This run uses the ASAP7 PDK with modified .lib files. The gates' delay, capacitance and power values were changed, so the results differ from those of the original ASAP7. The other PDK files (.lef, .gds, wire RC) are unchanged.

==> src/rtl/cond_pkg.sv <==
// Shared types and constants for the condition unit: condition encodings,
// flag bit positions and the registered control payload.
package cond_pkg;

    localparam int unsigned CNT_W  = 16;
    localparam int unsigned FLAG_Z = 1;
    localparam int unsigned FLAG_N = 0;

    typedef enum logic [3:0] {
        EQ = 4'b0000,
        NE = 4'b0001,
        MI = 4'b0100,
        PL = 4'b0101,
        GE = 4'b1010,
        LT = 4'b1011,
        GT = 4'b1100,
        LE = 4'b1101,
        AL = 4'b1110
    } cond_t;

    typedef struct packed {
        logic cond_ex;
        logic pc_src;
        logic reg_write;
        logic mem_write;
    } ctrl_t;

endpackage

==> src/rtl/cond_check.sv <==
// Combinational evaluation of a 4-bit condition field against the {Z, N} flags.
module cond_check
    import cond_pkg::*;
(
    input  logic [3:0] Cond,
    input  logic [1:0] Flags,
    output logic       cond_true_c
);

    logic z;
    logic n;

    assign z = Flags[FLAG_Z];
    assign n = Flags[FLAG_N];

    // Unlisted encodings mean "never".
    always_comb begin
        cond_true_c = 1'b0;
        case (cond_t'(Cond))
            EQ:      cond_true_c = z;
            NE:      cond_true_c = !z;
            MI:      cond_true_c = n;
            PL:      cond_true_c = !n;
            GE:      cond_true_c = !n;
            LT:      cond_true_c = n;
            GT:      cond_true_c = !z && !n;
            LE:      cond_true_c = z || n;
            AL:      cond_true_c = 1'b1;
            default: cond_true_c = 1'b0;
        endcase
    end

endmodule

==> src/rtl/cond_unit.sv <==
// Condition unit: architectural flags, condition gating of write/branch
// controls into the EX/MEM boundary, and saturating debug counters.
module cond_unit
    import cond_pkg::*;
#(
    parameter int unsigned N = CNT_W
) (
    input  logic         clk,
    input  logic         rst,
    input  logic         Valid,
    input  logic [3:0]   Cond,
    input  logic [1:0]   ALUFlags,
    input  logic         FlagW,
    input  logic         PCS,
    input  logic         RegW,
    input  logic         MemW,
    input  logic         Stall,
    input  logic         Flush,
    output logic         CondEx,
    output logic         PCSrc,
    output logic         RegWrite,
    output logic         MemWrite,
    output logic [1:0]   Flags,
    output logic [N-1:0] ExecCount,
    output logic [N-1:0] SkipCount
);

    localparam logic [N-1:0] CNT_MAX = '1;

    logic         cond_true_c;
    logic         pass_c;
    logic         fail_c;

    ctrl_t        ctrl_q,  ctrl_d;
    logic [1:0]   flags_q, flags_d;
    logic [N-1:0] exec_q,  exec_d;
    logic [N-1:0] skip_q,  skip_d;

    // Condition is checked against the registered flags, never ALUFlags.
    cond_check u_cond_check (
        .Cond        (Cond),
        .Flags       (flags_q),
        .cond_true_c (cond_true_c)
    );

    assign pass_c = Valid && !Flush && cond_true_c;
    assign fail_c = Valid && !Flush && !cond_true_c;

    // Flush beats Stall; a flushed slot clears the controls but touches no state.
    always_comb begin
        ctrl_d  = ctrl_q;
        flags_d = flags_q;
        exec_d  = exec_q;
        skip_d  = skip_q;
        if (Flush) begin
            ctrl_d = '0;
        end else if (!Stall) begin
            ctrl_d.cond_ex   = pass_c;
            ctrl_d.pc_src    = PCS  && pass_c;
            ctrl_d.reg_write = RegW && pass_c;
            ctrl_d.mem_write = MemW && pass_c;
            if (pass_c && FlagW) begin
                flags_d = ALUFlags;
            end
            if (pass_c && (exec_q != CNT_MAX)) begin
                exec_d = exec_q + N'(1);
            end
            if (fail_c && (skip_q != CNT_MAX)) begin
                skip_d = skip_q + N'(1);
            end
        end
    end

    always_ff @(posedge clk) begin
        if (rst) begin
            ctrl_q  <= '0;
            flags_q <= '0;
            exec_q  <= '0;
            skip_q  <= '0;
        end else begin
            ctrl_q  <= ctrl_d;
            flags_q <= flags_d;
            exec_q  <= exec_d;
            skip_q  <= skip_d;
        end
    end

    assign CondEx    = ctrl_q.cond_ex;
    assign PCSrc     = ctrl_q.pc_src;
    assign RegWrite  = ctrl_q.reg_write;
    assign MemWrite  = ctrl_q.mem_write;
    assign Flags     = flags_q;
    assign ExecCount = exec_q;
    assign SkipCount = skip_q;

endmodule

==> config.mk <==
export PLATFORM = asap7
export DESIGN_NAME = cond_unit
export DESIGN_NICKNAME = d
export VERILOG_FILES = /design/src/rtl/cond_pkg.sv /design/src/rtl/cond_check.sv /design/src/rtl/cond_unit.sv
export SDC_FILE = /design/constraint.sdc
export NUM_CORES = 1
export LEC_CHECK = 0
export BUFFER_PORTS_ARGS = -buffer_cell BUFx2_ASAP7_75t_R
export CORE_MARGIN = 2
export CORE_UTILIZATION = 41
export CORNER = TC
export CTS_CLUSTER_SIZE = 8
export DETAILED_ROUTE_END_ITERATION = 8
export HOLD_SLACK_MARGIN = 15.0
export PLACE_DENSITY = 0.7
export REMOVE_ABC_BUFFERS = 1
export SYNTH_ARGS = -nofsm -noshare
export SYNTH_HDL_FRONTEND = slang
export SYNTH_SLANG_ARGS = --single-unit
export TC_NLDM_LIB_FILES = /design/modified/asap7sc7p5t_AO_RVT_TT_nldm_211120.lib /design/modified/asap7sc7p5t_INVBUF_RVT_TT_nldm_220122.lib /design/modified/asap7sc7p5t_OA_RVT_TT_nldm_211120.lib /design/modified/asap7sc7p5t_SIMPLE_RVT_TT_nldm_211120.lib /design/modified/asap7sc7p5t_SEQ_RVT_TT_nldm_220123.lib
==> constraint.sdc <==
# times in ps, capacitances in fF
create_clock -name clk -period 570 [get_ports clk]
set_clock_uncertainty 20 [all_clocks]
set_input_delay 57 -clock clk [delete_from_list [all_inputs] [get_ports clk]]
set_output_delay 57 -clock clk [all_outputs]
set_load 2 [all_outputs]
==> asap7_excerpts/config.mk <==
# Excerpt of asap7/config.mk
# The design's config.mk overrides what is set with ?=.
export DONT_USE_CELLS          = *x1p*_ASAP7* *xp*_ASAP7*
export DONT_USE_CELLS          += SDF* ICG*
export IO_PLACER_H             ?= M4
export IO_PLACER_V             ?= M5
export MIN_ROUTING_LAYER       ?= M2
export MIN_CLK_ROUTING_LAYER   ?= M4
export MAX_ROUTING_LAYER       ?= M7
==> asap7_excerpts/tech.lef <==
# Excerpt of asap7/lef/asap7_tech_1x_201209.lef
LAYER M1
  TYPE ROUTING ;
  DIRECTION VERTICAL ;
  PITCH 0.036 ;
  WIDTH 0.018 ;
END M1
LAYER M2
  TYPE ROUTING ;
  DIRECTION HORIZONTAL ;
  WIDTH 0.018 ;
  PITCH 0.045 0.036 ;
END M2
LAYER M3
  TYPE ROUTING ;
  DIRECTION VERTICAL ;
  PITCH 0.036 ;
  WIDTH 0.018 ;
END M3
LAYER M4
  TYPE ROUTING ;
  DIRECTION HORIZONTAL ;
  PITCH 0.048 ;
  WIDTH 0.024 ;
END M4
LAYER M5
  TYPE ROUTING ;
  DIRECTION VERTICAL ;
  PITCH 0.048 ;
  WIDTH 0.024 ;
END M5
LAYER M6
  TYPE ROUTING ;
  DIRECTION HORIZONTAL ;
  PITCH 0.064 ;
  WIDTH 0.032 ;
END M6
LAYER M7
  TYPE ROUTING ;
  DIRECTION VERTICAL ;
  PITCH 0.064 ;
  WIDTH 0.032 ;
  TYPE ROUTING ;
  DIRECTION VERTICAL ;
END M7
# Excerpt of asap7/lef/asap7sc7p5t_28_R_1x_220121a.lef
SITE asap7sc7p5t
  CLASS CORE ;
  SIZE 0.054 BY 0.270 ;
END asap7sc7p5t
==> asap7_excerpts/setRC.tcl <==
# Excerpt of asap7/setRC.tcl
# kohm/um and fF/um, for estimates until the routed wires are extracted.
set_layer_rc -layer M2 -resistance 4.62311E-02 -capacitance 1.84542E-01
set_layer_rc -layer M3 -resistance 3.63251E-02 -capacitance 1.53955E-01
set_layer_rc -layer M4 -resistance 2.03083E-02 -capacitance 1.89434E-01
set_layer_rc -layer M5 -resistance 1.93005E-02 -capacitance 1.71593E-01
set_layer_rc -layer M6 -resistance 1.18619E-02 -capacitance 1.76146E-01
set_layer_rc -layer M7 -resistance 1.25311E-02 -capacitance 1.47030E-01
set_wire_rc -signal -resistance 3.23151E-02 -capacitance 1.73323E-01
set_wire_rc -clock -resistance 5.13971E-02 -capacitance 1.44549E-01
==> asap7_excerpts/modified/cells.lib <==
/* modified .lib (not the original values) */
/* Excerpt of the modified library that the flow read. Cells: for some kinds of gate, the type with
   the most total area after synthesis (run 1). Some cells of the worst setup path after synthesis
   (run 1) are included. Some of that path's arcs have their delay table, with only the index points
   near the path's slews and loads. Where several tables fit an arc's edges, the slowest sets its
   delay; tables that set no delay on this path are left out. The other tables are samples, cut to
   their first index points. All files have the units and conditions of the first. Everything else
   is left out. */
/* /design/modified/asap7sc7p5t_AO_RVT_TT_nldm_211120.lib (modified) */
library (asap7sc7p5t_AO_RVT_TT_nldm_211120) {
  delay_model : table_lookup;
  capacitive_load_unit (1,ff);
  leakage_power_unit : "1pW";
  time_unit : "1ps";
  voltage_unit : "1V";
  nom_voltage : 0.7;
  lu_table_template (delay_template_7x7_x1) {
    variable_1 : input_net_transition;
    variable_2 : total_output_net_capacitance;
  }
  cell (AO21x1_ASAP7_75t_R) {
    area : 0.08748;
    leakage_power () {
      value : 173.506;
    }
    pin (Y) {
      direction : output;
      function : "(A1 * A2) + (B)";
    }
    pin (A1) {
      direction : input;
      capacitance : 0.494862;
    }
    pin (A2) {
      direction : input;
      capacitance : 0.507318;
    }
    pin (B) {
      direction : input;
      capacitance : 0.507956;
    }
  }
  cell (AOI211x1_ASAP7_75t_R) {
    area : 0.17496;
    pin (Y) {
      direction : output;
      function : "(!A1 * !B * !C) + (!A2 * !B * !C)";
      timing () {
        related_pin : "C";
        timing_sense : negative_unate;
        timing_type : combinational;
        when : "(!A1 * A2 * !B)";
        cell_fall (delay_template_7x7_x1) {
          index_1 ("20, 40");
          index_2 ("1.44, 2.88, 5.76");
          values ( \
            "10.1547, 13.4818, 19.8267", \
            "13.4992, 17.8282, 24.6083" \
          );
        }
      }
    }
    pin (A1) {
      direction : input;
      capacitance : 0.731003;
    }
    pin (A2) {
      direction : input;
      capacitance : 0.805502;
    }
    pin (B) {
      direction : input;
      capacitance : 0.783798;
    }
    pin (C) {
      direction : input;
      capacitance : 0.858129;
    }
  }
}
/* /design/modified/asap7sc7p5t_INVBUF_RVT_TT_nldm_220122.lib (modified) */
library (asap7sc7p5t_INVBUF_RVT_TT_nldm_211120) {
  lu_table_template (delay_template_7x7_x1) {
    variable_1 : input_net_transition;
    variable_2 : total_output_net_capacitance;
  }
  power_lut_template (power_template_7x7_x1) {
    variable_1 : input_transition_time;
    variable_2 : total_output_net_capacitance;
  }
  cell (BUFx2_ASAP7_75t_R) {
    area : 0.0729;
    leakage_power () {
      value : 297.409;
    }
    pin (Y) {
      direction : output;
      function : "A";
      internal_power () {
        related_pin : "A";
        rise_power (power_template_7x7_x1) {
          index_1 ("5, 10, 20");
          index_2 ("1.44, 2.88, 5.76");
          values ( \
            "0.114703, 0.120189, 0.125142", \
            "0.112298, 0.117328, 0.122937", \
            "0.10729, 0.110501, 0.114103" \
          );
        }
      }
    }
    pin (A) {
      direction : input;
      capacitance : 0.475508;
    }
  }
  cell (BUFx3_ASAP7_75t_R) {
    area : 0.08748;
    pin (Y) {
      direction : output;
      function : "A";
      timing () {
        related_pin : "A";
        timing_sense : positive_unate;
        timing_type : combinational;
        cell_rise (delay_template_7x7_x1) {
          index_1 ("10, 20");
          index_2 ("1.44, 2.88, 5.76");
          values ( \
            "10.2648, 11.7019, 14.2331", \
            "12.2396, 13.6624, 16.1766" \
          );
        }
      }
    }
    pin (A) {
      direction : input;
      capacitance : 0.560335;
    }
  }
  cell (INVx1_ASAP7_75t_R) {
    area : 0.04374;
    leakage_power () {
      value : 128.409;
    }
    pin (Y) {
      direction : output;
      function : "!A";
      timing () {
        related_pin : "A";
        timing_sense : negative_unate;
        timing_type : combinational;
        cell_rise (delay_template_7x7_x1) {
          index_1 ("5, 10, 20");
          index_2 ("0.72, 1.44, 2.88");
          values ( \
            "4.69686, 6.69205, 10.5913", \
            "5.91556, 7.89881, 11.7728", \
            "7.88338, 10.3826, 14.3919" \
          );
        }
      }
      internal_power () {
        related_pin : "A";
        rise_power (power_template_7x7_x1) {
          index_1 ("5, 10");
          index_2 ("0.72, 1.44, 2.88");
          values ( \
            "0.10334, 0.106043, 0.10787", \
            "0.0988014, 0.101352, 0.102133" \
          );
        }
      }
    }
    pin (A) {
      direction : input;
      capacitance : 0.495942;
    }
  }
}
/* /design/modified/asap7sc7p5t_OA_RVT_TT_nldm_211120.lib (modified) */
library (asap7sc7p5t_OA_RVT_TT_nldm_211120) {
  lu_table_template (delay_template_7x7_x1) {
    variable_1 : input_net_transition;
    variable_2 : total_output_net_capacitance;
  }
  cell (OA211x2_ASAP7_75t_R) {
    area : 0.11664;
    leakage_power () {
      value : 283.618;
    }
    pin (Y) {
      direction : output;
      function : "(A1 * B * C) + (A2 * B * C)";
      timing () {
        related_pin : "A1";
        timing_sense : positive_unate;
        timing_type : combinational;
        cell_rise (delay_template_7x7_x1) {
          index_1 ("5, 10");
          index_2 ("1.44, 2.88");
          values ( \
            "19.7974, 22.948", \
            "20.8577, 24.0124" \
          );
        }
      }
    }
    pin (A1) {
      direction : input;
      capacitance : 0.395355;
    }
    pin (A2) {
      direction : input;
      capacitance : 0.418695;
    }
    pin (B) {
      direction : input;
      capacitance : 0.318988;
    }
    pin (C) {
      direction : input;
      capacitance : 0.327608;
    }
  }
}
/* /design/modified/asap7sc7p5t_SIMPLE_RVT_TT_nldm_211120.lib (modified) */
library (asap7sc7p5t_SIMPLE_RVT_TT_nldm_211120) {
  lu_table_template (delay_template_7x7_x1) {
    variable_1 : input_net_transition;
    variable_2 : total_output_net_capacitance;
  }
  cell (AND3x1_ASAP7_75t_R) {
    area : 0.08748;
    leakage_power () {
      value : 222.68;
    }
    pin (Y) {
      direction : output;
      function : "(A * B * C)";
      timing () {
        related_pin : "B";
        timing_sense : positive_unate;
        timing_type : combinational;
        cell_rise (delay_template_7x7_x1) {
          index_1 ("10, 20");
          index_2 ("0.72, 1.44");
          values ( \
            "24.5821, 28.396", \
            "26.8891, 30.6812" \
          );
        }
      }
    }
    pin (A) {
      direction : input;
      capacitance : 0.436419;
    }
    pin (B) {
      direction : input;
      capacitance : 0.409231;
    }
    pin (C) {
      direction : input;
      capacitance : 0.408695;
    }
  }
  cell (NAND2x1_ASAP7_75t_R) {
    area : 0.08748;
    leakage_power () {
      value : 156.925;
    }
    pin (Y) {
      direction : output;
      function : "(!A) + (!B)";
      timing () {
        related_pin : "A";
        timing_sense : negative_unate;
        timing_type : combinational;
        cell_rise (delay_template_7x7_x1) {
          index_1 ("5, 10, 20");
          index_2 ("0.72, 1.44");
          values ( \
            "10.3771, 13.3413", \
            "12.0925, 15.154", \
            "15.7507, 18.7545" \
          );
        }
      }
    }
    pin (A) {
      direction : input;
      capacitance : 0.841656;
    }
    pin (B) {
      direction : input;
      capacitance : 0.841781;
    }
  }
  cell (NOR2x1_ASAP7_75t_R) {
    area : 0.08748;
    leakage_power () {
      value : 182.179;
    }
    pin (Y) {
      direction : output;
      function : "(!A * !B)";
    }
    pin (A) {
      direction : input;
      capacitance : 1.02139;
    }
    pin (B) {
      direction : input;
      capacitance : 1.03752;
    }
  }
  cell (NOR2x2_ASAP7_75t_R) {
    area : 0.1458;
    pin (Y) {
      direction : output;
      function : "(!A * !B)";
      timing () {
        related_pin : "B";
        timing_sense : negative_unate;
        timing_type : combinational;
        cell_rise (delay_template_7x7_x1) {
          index_1 ("20, 40, 80");
          index_2 ("2.88, 5.76");
          values ( \
            "14.2489, 19.3911", \
            "18.2412, 24.8746", \
            "23.6129, 32.6352" \
          );
        }
      }
    }
    pin (A) {
      direction : input;
      capacitance : 1.96941;
    }
    pin (B) {
      direction : input;
      capacitance : 2.09185;
    }
  }
  cell (OR3x1_ASAP7_75t_R) {
    area : 0.08748;
    leakage_power () {
      value : 193.622;
    }
    pin (Y) {
      direction : output;
      function : "(A) + (B) + (C)";
    }
    pin (A) {
      direction : input;
      capacitance : 0.473207;
    }
    pin (B) {
      direction : input;
      capacitance : 0.44245;
    }
    pin (C) {
      direction : input;
      capacitance : 0.442678;
    }
  }
  cell (OR5x1_ASAP7_75t_R) {
    area : 0.11664;
    pin (Y) {
      direction : output;
      function : "(A) + (B) + (C) + (D) + (E)";
      timing () {
        related_pin : "D";
        timing_sense : positive_unate;
        timing_type : combinational;
        cell_fall (delay_template_7x7_x1) {
          index_1 ("10, 20");
          index_2 ("0.72, 1.44, 2.88, 5.76");
          values ( \
            "36.6607, 40.2957, 46.0988, 55.5995", \
            "38.2774, 41.8981, 47.7212, 57.2076" \
          );
        }
      }
    }
    pin (A) {
      direction : input;
      capacitance : 0.413329;
    }
    pin (B) {
      direction : input;
      capacitance : 0.375734;
    }
    pin (C) {
      direction : input;
      capacitance : 0.374405;
    }
    pin (D) {
      direction : input;
      capacitance : 0.374909;
    }
    pin (E) {
      direction : input;
      capacitance : 0.404755;
    }
  }
  cell (XNOR2x2_ASAP7_75t_R) {
    area : 0.16038;
    leakage_power () {
      value : 387.921;
    }
    pin (Y) {
      direction : output;
      function : "(A * B) + (!A * !B)";
      timing () {
        related_pin : "A";
        timing_sense : positive_unate;
        timing_type : combinational;
        when : "B";
        cell_rise (delay_template_7x7_x1) {
          index_1 ("5, 10, 20");
          index_2 ("1.44, 2.88, 5.76");
          values ( \
            "15.8643, 18.5416, 23.1395", \
            "16.7008, 19.3777, 23.9765", \
            "18.3294, 20.9975, 25.5792" \
          );
        }
      }
    }
    pin (A) {
      direction : input;
      capacitance : 0.748944;
    }
    pin (B) {
      direction : input;
      capacitance : 0.724068;
    }
  }
}
/* /design/modified/asap7sc7p5t_SEQ_RVT_TT_nldm_220123.lib (modified) */
library (asap7sc7p5t_SEQ_RVT_TT_nldm_220123) {
  lu_table_template (delay_template_7x7) {
    variable_1 : input_net_transition;
    variable_2 : total_output_net_capacitance;
  }
  power_lut_template (passive_power_template_7x1) {
    variable_1 : input_transition_time;
  }
  cell (DFFHQNx1_ASAP7_75t_R) {
    area : 0.2916;
    leakage_power () {
      value : 585.829;
    }
    pin (QN) {
      direction : output;
      function : "IQN";
      timing () {
        related_pin : "CLK";
        timing_sense : non_unate;
        timing_type : rising_edge;
        cell_fall (delay_template_7x7) {
          index_1 ("5, 10");
          index_2 ("1.44, 2.88");
          values ( \
            "31.39, 36.5458", \
            "32.4672, 37.6235" \
          );
        }
      }
    }
    pin (CLK) {
      direction : input;
      capacitance : 0.403526;
      internal_power () {
        when : "(!D * !QN)";
        fall_power (passive_power_template_7x1) {
          index_1 ("5, 10, 20");
          values ( \
            "0.636959, 0.63315, 0.626602" \
          );
        }
      }
    }
    pin (D) {
      direction : input;
      capacitance : 0.474999;
    }
    ff (IQN,IQNN) {
      clocked_on : "CLK";
      next_state : "!D";
    }
  }
}
# results with the modified .lib
# == Use of the excerpt's cells after synthesis (run 1) ==
# synth_cells_by_type
cell,n,area_um2
DFFHQNx1,38,11.081
INVx1,46,2.012
BUFx2,27,1.968
AO21x1,17,1.487
OR3x1,17,1.487
OA211x2,12,1.400
NOR2x1,15,1.312
AND3x1,14,1.225
NAND2x1,12,1.050
AOI211x1,5,0.875
XNOR2x2,4,0.642
OR5x1,2,0.233
NOR2x2,1,0.146
BUFx3,1,0.087
types not in the excerpt (15),66,7.465
all cells,277,32.470

# == Worst setup path after synthesis (run 1), arc by arc ==
# No wires, ideal clock.
# synth_path_start
path_kind,flip-flop to flip-flop
launch_clock_arrival_ps,0.0
# synth_arcs
cell,pins,edges,input_transition_ps,load_cap_fF,cell_delay_ps,out_arrival_ps
DFFHQNx1,CLK -> QN,rise -> fall,0.0,2.36,33.6,33.6
OR5x1,D -> Y,fall -> fall,19.5,2.85,47.5,81.1
OR4x1,B -> Y,fall -> fall,25.1,1.34,33.8,114.9
OR4x1,D -> Y,fall -> fall,14.8,2.56,38.2,153.1
NOR2x2,B -> Y,fall -> rise,21.3,3.64,15.9,169.0
AOI211x1,C -> Y,rise -> fall,20.4,5.01,18.3,187.3
BUFx6f,A -> Y,fall -> fall,48.7,7.66,19.7,206.9
NAND2x1,A -> Y,fall -> rise,8.8,0.41,10.4,217.3
AND3x1,B -> Y,rise -> rise,10.8,0.56,23.9,241.2
BUFx3,A -> Y,rise -> rise,11.7,0.48,9.6,250.9
# synth_capture
arrival_time_ps,250.9
required_time_ps,544.5
setup_slack_ps,293.6

# results with the modified .lib
==> results of run 1 <==
-- power groups by stage --
stage	sequential (mW)	combinational, mW	clock [mW]
3_3_place_gp	0.0918	0.0110	0
3_5_place_dp	0.0918	0.0111	0
2_1_floorplan	0.0917	0.00732	0
6_report	0.0885	0.0110	0.0389
4_1_cts	0.0885	0.0111	0.0399
5_1_grt	0.0883	0.0117	0.0423
-- state kept, by name (all words and copies together) (netlist names) --
name	count
PCSrc	1
CondEx	1
ExecCount	16
MemWrite	1
Flags	2
SkipCount	16
RegWrite	1
-- stage by stage --
step	instances	utilization	hold WS (ps)	power, mW	instance area (µm²)
2_1_floorplan	248	-	16.1	0.0991	30.3
6_report	372	0.483	18.0	0.138	36.7
5_1_grt	372	0.483	20.5	0.142	36.7
4_1_cts	372	0.483	18.4	0.140	36.7
3_5_place_dp	364	0.472	18.3	0.103	35.9
3_3_place_gp	364	0.472	17.6	0.103	35.9
-- per-layer routing --
| metal | share of wire | vias to the layer above | global-route usage | wire length (µm) |
|---|---|---|---|---|
| M1 | - | 973 | - | - |
| M2 | 0.40 | 1204 | 0.0984 | 256 |
| M3 | 0.45 | 94 | 0.0900 | 287 |
| M4 | 0.090 | 35 | 0.0215 | 57 |
| M5 | 0.050 | 0 | 0.0198 | 32 |
| M6 | 0 | 0 | 0 | 0 |
| M7 | 0 | - | 0 | 0 |
-- kinds of logic after synthesis --
family	Yosys count
compound gates	61
xor+xnor	4
buf+inv	75
flops	38
simple gates	99
-- synth_stat cells, drive strengths merged --
cell    number  area, µm²
OAI21        7      0.816
AND5         1      0.117
NAND3        1      0.160
NOR2        16       1.46
OA31         2      0.437
AO21        17       1.49
OR4          9      0.919
AND3        14       1.22
AOI211       5      0.875
XNOR2        4      0.642
OR2          6      0.525
NOR3         4      0.642
OA21        10       1.02
NAND2       12       1.05
AND4         4      0.408
AO221        1      0.146
AND2        13       1.14
AO31         1      0.233
OA211       12       1.40
DFFHQN      38       11.1
AO22         4      0.525
AOI21        2      0.233
OR5          2      0.233
OR3         17       1.49
INV         46       2.01
BUF         29       2.20
-- layout make-up --
| class | count | area share |
|---|---|---|
| Multi-Input combinational cell | 164 | 0.467 |
| Sequential cell | 38 | 0.302 |
| Timing Repair Buffer | 52 | 0.103 |
| Inverter | 46 | 0.0548 |
| Tap cell | 64 | 0.0508 |
| Clock buffer | 8 | 0.0222 |
-- worst max-delay path, cell delays in order (launching register included) --
cell,delay [ps]
DFFHQNx1,43
OR4x1,38
OR5x1,52
NOR2x1,26
AOI211x1,24
NAND2x1,49
OR3x1,23
AND3x1,23
-- path summary, 6_finish.rpt --
kind | start | end | slack, ps | cells past startpoint
worst max-delay path | SkipCount[0]$_SDFFE_PP0P_ | SkipCount[7]$_SDFFE_PP0P_ | 260 | 7
worst min-delay path | SkipCount[14]$_SDFFE_PP0P_ | SkipCount[14]$_SDFFE_PP0P_ | 18 | 1
worst max register to register | SkipCount[0]$_SDFFE_PP0P_ | SkipCount[7]$_SDFFE_PP0P_ | 260 | 7
worst min register to register | SkipCount[14]$_SDFFE_PP0P_ | SkipCount[14]$_SDFFE_PP0P_ | 18 | 1
==> flow_summary.json, run 1 <==
{
  "outcome": "finished clean",
  "grtUsageTotal": 0.0469,
  "power_frac_seq": 0.639,
  "portBuffers": 52,
  "die-area_um2": 166,
  "multi_input_comb_area_um2": 17.2,
  "grt_overflow": 0,
  "final_common_cell": "BUFx2",
  "setup-tns-final_ps": 0,
  "pre_cts_ws_ps": 261,
  "antenna-diode-count": 0,
  "yosys.area_share.simple": 0.288,
  "cp.arrival_ps": 311,
  "cp_max_fo": 12,
  "fp.coreArea_um2": 76.0,
  "grt_max_degree": 27,
  "wire_per_inst_um": 1.70,
  "combPwrFrac": 0.080,
  "cts_hold_buf": 0,
  "path_clk_slew_ps": 20,
  "drtIter0Drc": 72,
  "synthXorXnorAreaFrac": 0.0198,
  "p_leak_nw": 71.4,
  "power_density_nw_per_um2": 3770,
  "die_w_um": 12.9,
  "numCtsBuffers": 5,
  "syn_area_um2": 32.5,
  "routed_wirelength_um": 634,
  "nets": 322,
  "start_util": 0.427,
  "mostFrequentLayoutCells": "58 x BUFx2, 46 x INVx1, 38 x DFFHQNx1",
  "layout-drive-gt1-share": 0.354,
  "clkPwrFrac": 0.281,
  "drtPass1Iterations": 3,
  "relSlewSlack": 0.597,
  "fmax_mhz": 3220,
  "grt_pass1_wl_mm": 1.03,
  "drc": 0,
  "vias": 2306,
  "final_max_slew_viol_count": 0,
  "synth_cell_types": 29,
  "via_per_inst": 6.20,
  "post_cts_resized": 0,
  "min_path_type": "reg2reg",
  "place_congestion": 0.552,
  "cts_setup_buffers": 0,
  "p_int_uw": 108,
  "io_pins": 53,
  "synth_comb_area_leader": "simple AND/OR/NAND/NOR gates",
  "insertion_delay_ps": 30,
  "period_needed_ps": 310,
  "hpwl_um": 500,
  "switching_share": 0.217,
  "synthAdderAreaFrac": 0,
  "startpoint_type": "flip-flop",
  "root_buffer": "BUFx2",
  "yosysSeqAreaShare": 0.341,
  "worst_slew_pin_slew_ps": 129,
  "worstPathRequired_ps": 571,
  "min_period_over_period": 0.544,
  "synth_compound_area_frac": 0.221,
  "peakVddDrop_uv": 869,
  "htreeDepth": 2,
  "tritoncts": "done",
  "seqCellArea_um2": 11.1,
  "num_rows": 32,
  "syn_avg_cell_area_um2": 0.117,
  "grt_setup_unrepaired": "no",
  "drv_cap": 0,
  "ant_nets": 0,
  "power.switching_uw": 30.0,
  "die_y_um": 12.9,
  "critPathCaptureType": "flip-flop",
  "fillers": 417,
  "setup_ws_ps": 260,
  "setup_viol": 0,
  "areaGrowthSynthToFinish_pct": 13.2,
  "synthCells": 277,
  "synth_seq_cells": 38,
  "finalHoldViolations": 0,
  "ys_warn_count": 1,
  "cts.sinks": 38,
  "clockBufferDepth": 2,
  "crit_type": "reg2reg",
  "grt_pass1_vias": 2246
}
No activity file was read; power rests on OpenSTA's default activity.
==> inputs of run 2 (changes only) <==
--- a/config.mk
+++ b/config.mk
@@ -5,6 +5,7 @@
 export SDC_FILE = /design/constraint.sdc
 export NUM_CORES = 1
 export LEC_CHECK = 0
+export ABC_AREA = 1
 export BUFFER_PORTS_ARGS = -buffer_cell BUFx2_ASAP7_75t_R
 export CORE_MARGIN = 2
 export CORE_UTILIZATION = 41
@@ -12,7 +13,7 @@
 export CTS_CLUSTER_SIZE = 8
 export DETAILED_ROUTE_END_ITERATION = 8
 export HOLD_SLACK_MARGIN = 15.0
-export PLACE_DENSITY = 0.7
+export PLACE_DENSITY = 0.71
 export REMOVE_ABC_BUFFERS = 1
 export SYNTH_ARGS = -nofsm -noshare
 export SYNTH_HDL_FRONTEND = slang
==> constraint.sdc (replaced) <==
# times in ps, capacitances in fF
create_clock -name clk -period 282 [get_ports clk]
set_clock_uncertainty 20 [all_clocks]
set_input_delay 28.2 -clock clk [delete_from_list [all_inputs] [get_ports clk]]
set_output_delay 28.2 -clock clk [all_outputs]
set_load 2 [all_outputs]
# results with the modified .lib
==> run 2 against run 1 <==
  * Synthesized cell count rose by 11%
  * Critical endpoint is now ExecCount[0]$_SDFFE_PP0P_
  * Largest power group unchanged
  * Flip-flop and latch count is the same
  * Via count rose by 16%
  * Final cell count up 23%
  * Area after synthesis grew 20%
  * Global-route usage increased by 0.28 points
==> flow_summary.json, run 2 <==
{
  "tritoncts": "done",
  "via_per_inst": 5.87,
  "min_period_over_period": 0.799,
  "numCtsBuffers": 5,
  "synth_commonest_cells": "53 x INVx1, 38 x AOI21x1, 38 x DFFHQNx1",
  "place_congestion": 0.526,
  "synthMostInstantiatedCell": "INVx1",
  "hold_slack_ps": 16.0,
  "fin_area_um2": 47.1,
  "syn_area_um2": 39.1,
  "clockBufferDepth": 2,
  "cts_setup_buffers": 0,
  "portBuffers": 52,
  "die-area_um2": 189,
  "dpl_cell_area_um2": 44.4,
  "areaGrowthSynthToFinish_pct": 20.5,
  "yosysSeqAreaShare": 0.283,
  "cp_max_fo": 12,
  "worst_slew_pin_slew_ps": 94.3,
  "grt_setup_unrepaired": "no",
  "grt_pass1_vias": 2707,
  "crit_type": "reg2reg",
  "nets": 400,
  "routed_wirelength_um": 750,
  "cp.arrival_ps": 227,
  "drc": 0,
  "die_w_um": 13.8,
  "insertion_delay_ps": 31,
  "setup-tns-final_ps": 0,
  "setup_viol": 0,
  "cts.sinks": 38,
  "outcome": "finished clean",
  "critPathCaptureType": "flip-flop",
  "grt_pass1_wl_mm": 1.27,
  "vias": 2678,
  "min_path_type": "reg2reg",
  "power_density_nw_per_um2": 6420,
  "final_max_slew_viol_count": 0,
  "relSlewSlack": 0.705,
  "period_needed_ps": 225,
  "wire_per_inst_um": 1.64,
  "root_buffer": "BUFx2",
  "p_leak_nw": 84.6,
  "peakVddDrop_uv": 3160,
  "ant_nets": 0,
  "die_y_um": 13.8,
  "grt_max_degree": 27,
  "syn_avg_cell_area_um2": 0.127,
  "path_clk_slew_ps": 21,
  "synth.top_cell.area_share": 0.283,
  "fmax_mhz": 4440,
  "synth_top_area_cell": "DFFHQNx1",
  "io_pins": 53,
  "synth_cell_types": 30,
  "drtPass1Iterations": 3,
  "num_rows": 35,
  "ys_warn_count": 1,
  "hpwl_um": 576,
  "finalHoldViolations": 0,
  "htreeDepth": 2,
  "post_cts_resized": 0,
  "fp.coreArea_um2": 91.3,
  "drv_cap": 0,
  "worstPathRequired_ps": 283,
  "grtUsageTotal": 0.0497,
  "mostFrequentLayoutCells": "82 x BUFx2, 53 x INVx1, 38 x DFFHQNx1, 38 x AOI21x1, 28 x NOR2x1",
  "drtIter0Drc": 16,
  "layout-drive-gt1-share": 0.365,
  "startpoint_type": "flip-flop",
  "cts_hold_buf": 25,
  "antenna-diode-count": 0,
  "synth-async-reset-ratio": 0,
  "synth_seq_cells": 38,
  "grt_overflow": 0,
  "yosys_most_used_dff": "DFFHQNx1",
  "final_common_cell": "BUFx2",
  "start_util": 0.428,
  "synth_top_cells_by_area": "DFFHQNx1 28%, AOI21x1 11%, XOR2x2 7.4%, AOI211x1 7.2%, NOR2x1 6.3%",
  "synthCells": 307
}
## run 2: cells by family after synthesis
family | synth area share
simple gates | 0.237
compound gates | 0.307
xor+xnor | 0.0780
flops | 0.283
buf+inv | 0.0947
## run 2: power by group
part | internal [mW] | switching [mW] | total (mW)
Sequential | 0.180 | 0.00273 | 0.183
Combinational | 0.0145 | 0.0221 | 0.0366
Clock | 0.0329 | 0.0496 | 0.0825
## run 2: cell type report
cell class              count  area [µm²]
repair buffers             82        6.05
fillers                   514        44.3
well taps                  70        2.04
flip-flops and latches     38        11.1
clock inverters             1      0.0729
multi-input cells         198        24.3
clock buffers               7       0.773
inverters                  60        2.77
## run 2: stage by stage
step / std cells / setup WS [ps] / utilization / total power [mW]
6_report: 456 / 56.7 / 0.516 / 0.302
5_1_grt: 456 / 47.8 / 0.516 / 0.311
4_1_cts: 456 / 58.7 / 0.516 / 0.304
3_5_place_dp: 423 / 58.6 / 0.486 / 0.224
3_3_place_gp: 423 / 57.9 / 0.486 / 0.224
2_1_floorplan: 296 / 42.2 / - / 0.212
## run 2: final timing paths
check                           depth (start not counted)                   endpoint  slack (ps)                      start
worst min register to register                          1  ExecCount[8]$_SDFFE_PP0P_          16  ExecCount[8]$_SDFFE_PP0P_
worst max register to register                          7  ExecCount[0]$_SDFFE_PP0P_          57  ExecCount[1]$_SDFFE_PP0P_
worst min-delay path                                    1  ExecCount[8]$_SDFFE_PP0P_          16  ExecCount[8]$_SDFFE_PP0P_
worst max-delay path                                    7  ExecCount[0]$_SDFFE_PP0P_          57  ExecCount[1]$_SDFFE_PP0P_
## run 2: worst max-delay path, stage by stage (launching register included)
cell and delay (ps):
DFFHQNx1 45, NOR2x2 19, NAND2x1 23, NOR2x1 15
NAND3x1 24, OAI21x1 34, AO21x1 24, AOI21x1 7
## run 2: routing by layer
layer	vias to the layer above	track usage	wire, µm
M5	0	0.0128	22
M2	1422	0.102	303
M4	28	0.0260	65
M7	-	0	0
M1	1137	-	-
M6	0	0	0
M3	91	0.101	358
==> inputs of run 3 (changes only) <==
--- a/config.mk
+++ b/config.mk
@@ -13,7 +13,7 @@
 export CTS_CLUSTER_SIZE = 8
 export DETAILED_ROUTE_END_ITERATION = 8
 export HOLD_SLACK_MARGIN = 15.0
-export PLACE_DENSITY = 0.71
+export PLACE_DENSITY = 0.69
 export REMOVE_ABC_BUFFERS = 1
 export SYNTH_ARGS = -nofsm -noshare
 export SYNTH_HDL_FRONTEND = slang
==> constraint.sdc (replaced) <==
# times in ps, capacitances in fF
create_clock -name clk -period 220 [get_ports clk]
set_clock_uncertainty 20 [all_clocks]
set_input_delay 22 -clock clk [delete_from_list [all_inputs] [get_ports clk]]
set_output_delay 22 -clock clk [all_outputs]
set_load 2 [all_outputs]
# results with the modified .lib
==> run 3 against run 2 <==
  * Cell area up 3.6%
  * Critical path depth up 2
  * Worst hold slack better by 0.99 ps
  * Clock power up 25%
  * Core utilization up 1.9 points
  * Critical endpoint is now ExecCount[12]$_SDFFE_PP0P_
  * Non-clock buffer count up 19
  * Highest routed layer unchanged
==> flow_summary.json, run 3 (synthesized netlist as in run 2, its figures left out) <==
{
  "outcome": "finished clean",
  "power_frac_seq": 0.606,
  "reg2reg_from": "ExecCount[0]$_SDFFE_PP0P_",
  "hold_slack_ps": 17.0,
  "hp-start": "ExecCount[8]$_SDFFE_PP0P_",
  "clockBufferDepth": 2,
  "wl_m4_um": 73,
  "final_max_slew_viol_count": 0,
  "final_common_cell": "BUFx2",
  "via_per_inst": 5.99,
  "seqCellArea_um2": 11.1,
  "hold_end": "ExecCount[8]$_SDFFE_PP0P_",
  "grt_pass1_vias": 2703,
  "crit_type": "reg2reg",
  "timing.rr.end": "ExecCount[12]$_SDFFE_PP0P_",
  "fp.coreArea_um2": 91.3,
  "hpwl_um": 601,
  "fmax_mhz": 4750,
  "vias": 2845,
  "power_density_nw_per_um2": 7950,
  "drtPass1Iterations": 2,
  "min_path_cells": 1,
  "nets": 419,
  "areaGrowthSynthToFinish_pct": 24.8,
  "tritoncts": "done",
  "grtUsageTotal": 0.0511,
  "wire_per_inst_um": 1.65,
  "io_pins": 53,
  "start_util": 0.428,
  "slowest_stage": "DFFHQNx1",
  "multi_input_comb_area_um2": 24.4,
  "worstPathRequired_ps": 223,
  "combPwrFrac": 0.129,
  "period_needed_ps": 211,
  "insertion_delay_ps": 30,
  "max_stage_delay_ps": 44,
  "reg2reg_depth": 9,
  "fin_area_um2": 48.8,
  "htreeDepth": 2,
  "p_int_uw": 293,
  "p_leak_nw": 91.4,
  "startpoint_type": "flip-flop",
  "clkPwrFrac": 0.265,
  "finalHoldViolations": 0,
  "antenna-diode-count": 0,
  "dpl_cell_area_um2": 45.1,
  "wl_m3_um": 384,
  "ant_nets": 0,
  "grt_pass1_wl_mm": 1.30,
  "place_congestion": 0.525,
  "wl_m2_um": 299,
  "power.switching_uw": 94.9,
  "grt_overflow": 0,
  "peakVddDrop_uv": 2870,
  "portBuffers": 52,
  "numCtsBuffers": 5,
  "root_buffer": "BUFx2",
  "cts.sinks": 38,
  "die_w_um": 13.8,
  "num_rows": 35,
  "min_path_type": "reg2reg",
  "worst_slew_pin_slew_ps": 55.9,
  "path_clk_slew_ps": 20,
  "drc": 0,
  "min_period_over_period": 0.958,
  "cp_max_fo": 4,
  "critPathCaptureType": "flip-flop",
  "drv_cap": 0,
  "grt_max_degree": 27,
  "mostFrequentLayoutCells": "90 x BUFx2, 53 x INVx1, 38 x DFFHQNx1, 38 x AOI21x1, 28 x NOR2x1",
  "relSlewSlack": 0.825,
  "drtIter0Drc": 42,
  "cp_cell_sequence": "NOR2x2, NAND2x2, NOR2x1, NAND3x1, NOR2x1, AOI21x1, OAI21x1, AOI21x1, BUFx2",
  "r2r_slack_ps": 9,
  "die_y_um": 13.8,
  "switching_share": 0.245,
  "die-area_um2": 189,
  "layout-drive-gt1-share": 0.398,
  "final_util": 0.534,
  "cp.arrival_ps": 214,
  "setup_viol": 0,
  "routed_wirelength_um": 782,
  "fillers": 486
}
run 3: critical path, delay by kind of cell (launching register included):
| kind | cells | cell delay [ps] |
|---|---|---|
| compound gates | 3 | 33 |
| buf+inv | 1 | 10 |
| flops | 1 | 44 |
| simple gates | 5 | 96 |
run 3: area by class of cell:
cell class              instances  share of cell area
well taps                      70              0.0418
repair buffers                101               0.158
clock buffers                   8              0.0167
flip-flops and latches         38               0.227
inverters                      60              0.0568
multi-input cells             198               0.499
run 3: how the worst max path moves through the flow:
stage                     slack [ps]                 startpoint  cells past startpoint                    endpoint
after global placement             8  SkipCount[0]$_SDFFE_PP0P_                      8   SkipCount[4]$_SDFFE_PP0P_
final                              9  ExecCount[0]$_SDFFE_PP0P_                      9  ExecCount[12]$_SDFFE_PP0P_
after global routing            -0.5  ExecCount[0]$_SDFFE_PP0P_                      9  ExecCount[12]$_SDFFE_PP0P_
after floorplan                  -20      Flags[0]$_SDFFE_PP0P_                      7   ExecCount[0]$_SDFFE_PP0P_
after CTS                          3  SkipCount[0]$_SDFFE_PP0P_                      8  SkipCount[11]$_SDFFE_PP0P_
after detailed placement           4  SkipCount[0]$_SDFFE_PP0P_                      8  SkipCount[11]$_SDFFE_PP0P_
run 3: per-stage QoR:
step | TNS, ps | power [mW] | instances | worst slack (ps)
after floorplan | -250 | 0.272 | 296 | -19.8
after global placement | 0 | 0.288 | 430 | 8.25
after detailed placement | 0 | 0.289 | 430 | 4.23
after CTS | 0 | 0.390 | 470 | 2.65
after global routing | -0.523 | 0.399 | 475 | -0.523
final | 0 | 0.388 | 475 | 9.26
run 3: timing repair:
item	in CTS	in global routing
setup endpoints to repair	0	14
setup buffers	0	5
hold buffers	32	0
resized for setup	0	1
hold endpoints to repair	38	0
run 3: power by group through the flow:
stage                     clock (mW)  combinational, mW  sequential, mW
after CTS                      0.105             0.0505           0.235
after floorplan                    0             0.0284           0.243
after global routing           0.111             0.0531           0.235
after global placement             0             0.0445           0.244
final                          0.103             0.0500           0.235
after detailed placement           0             0.0451           0.244
run 3: per-layer routing:
layer | vias to the layer above | part of all wire | track usage
M1 | 1175 | - | -
M3 | 104 | 0.49 | 0.105
M7 | - | 0 | 0
M5 | 0 | 0.031 | 0.0151
M4 | 31 | 0.093 | 0.0260
M2 | 1535 | 0.38 | 0.102
M6 | 0 | 0 | 0
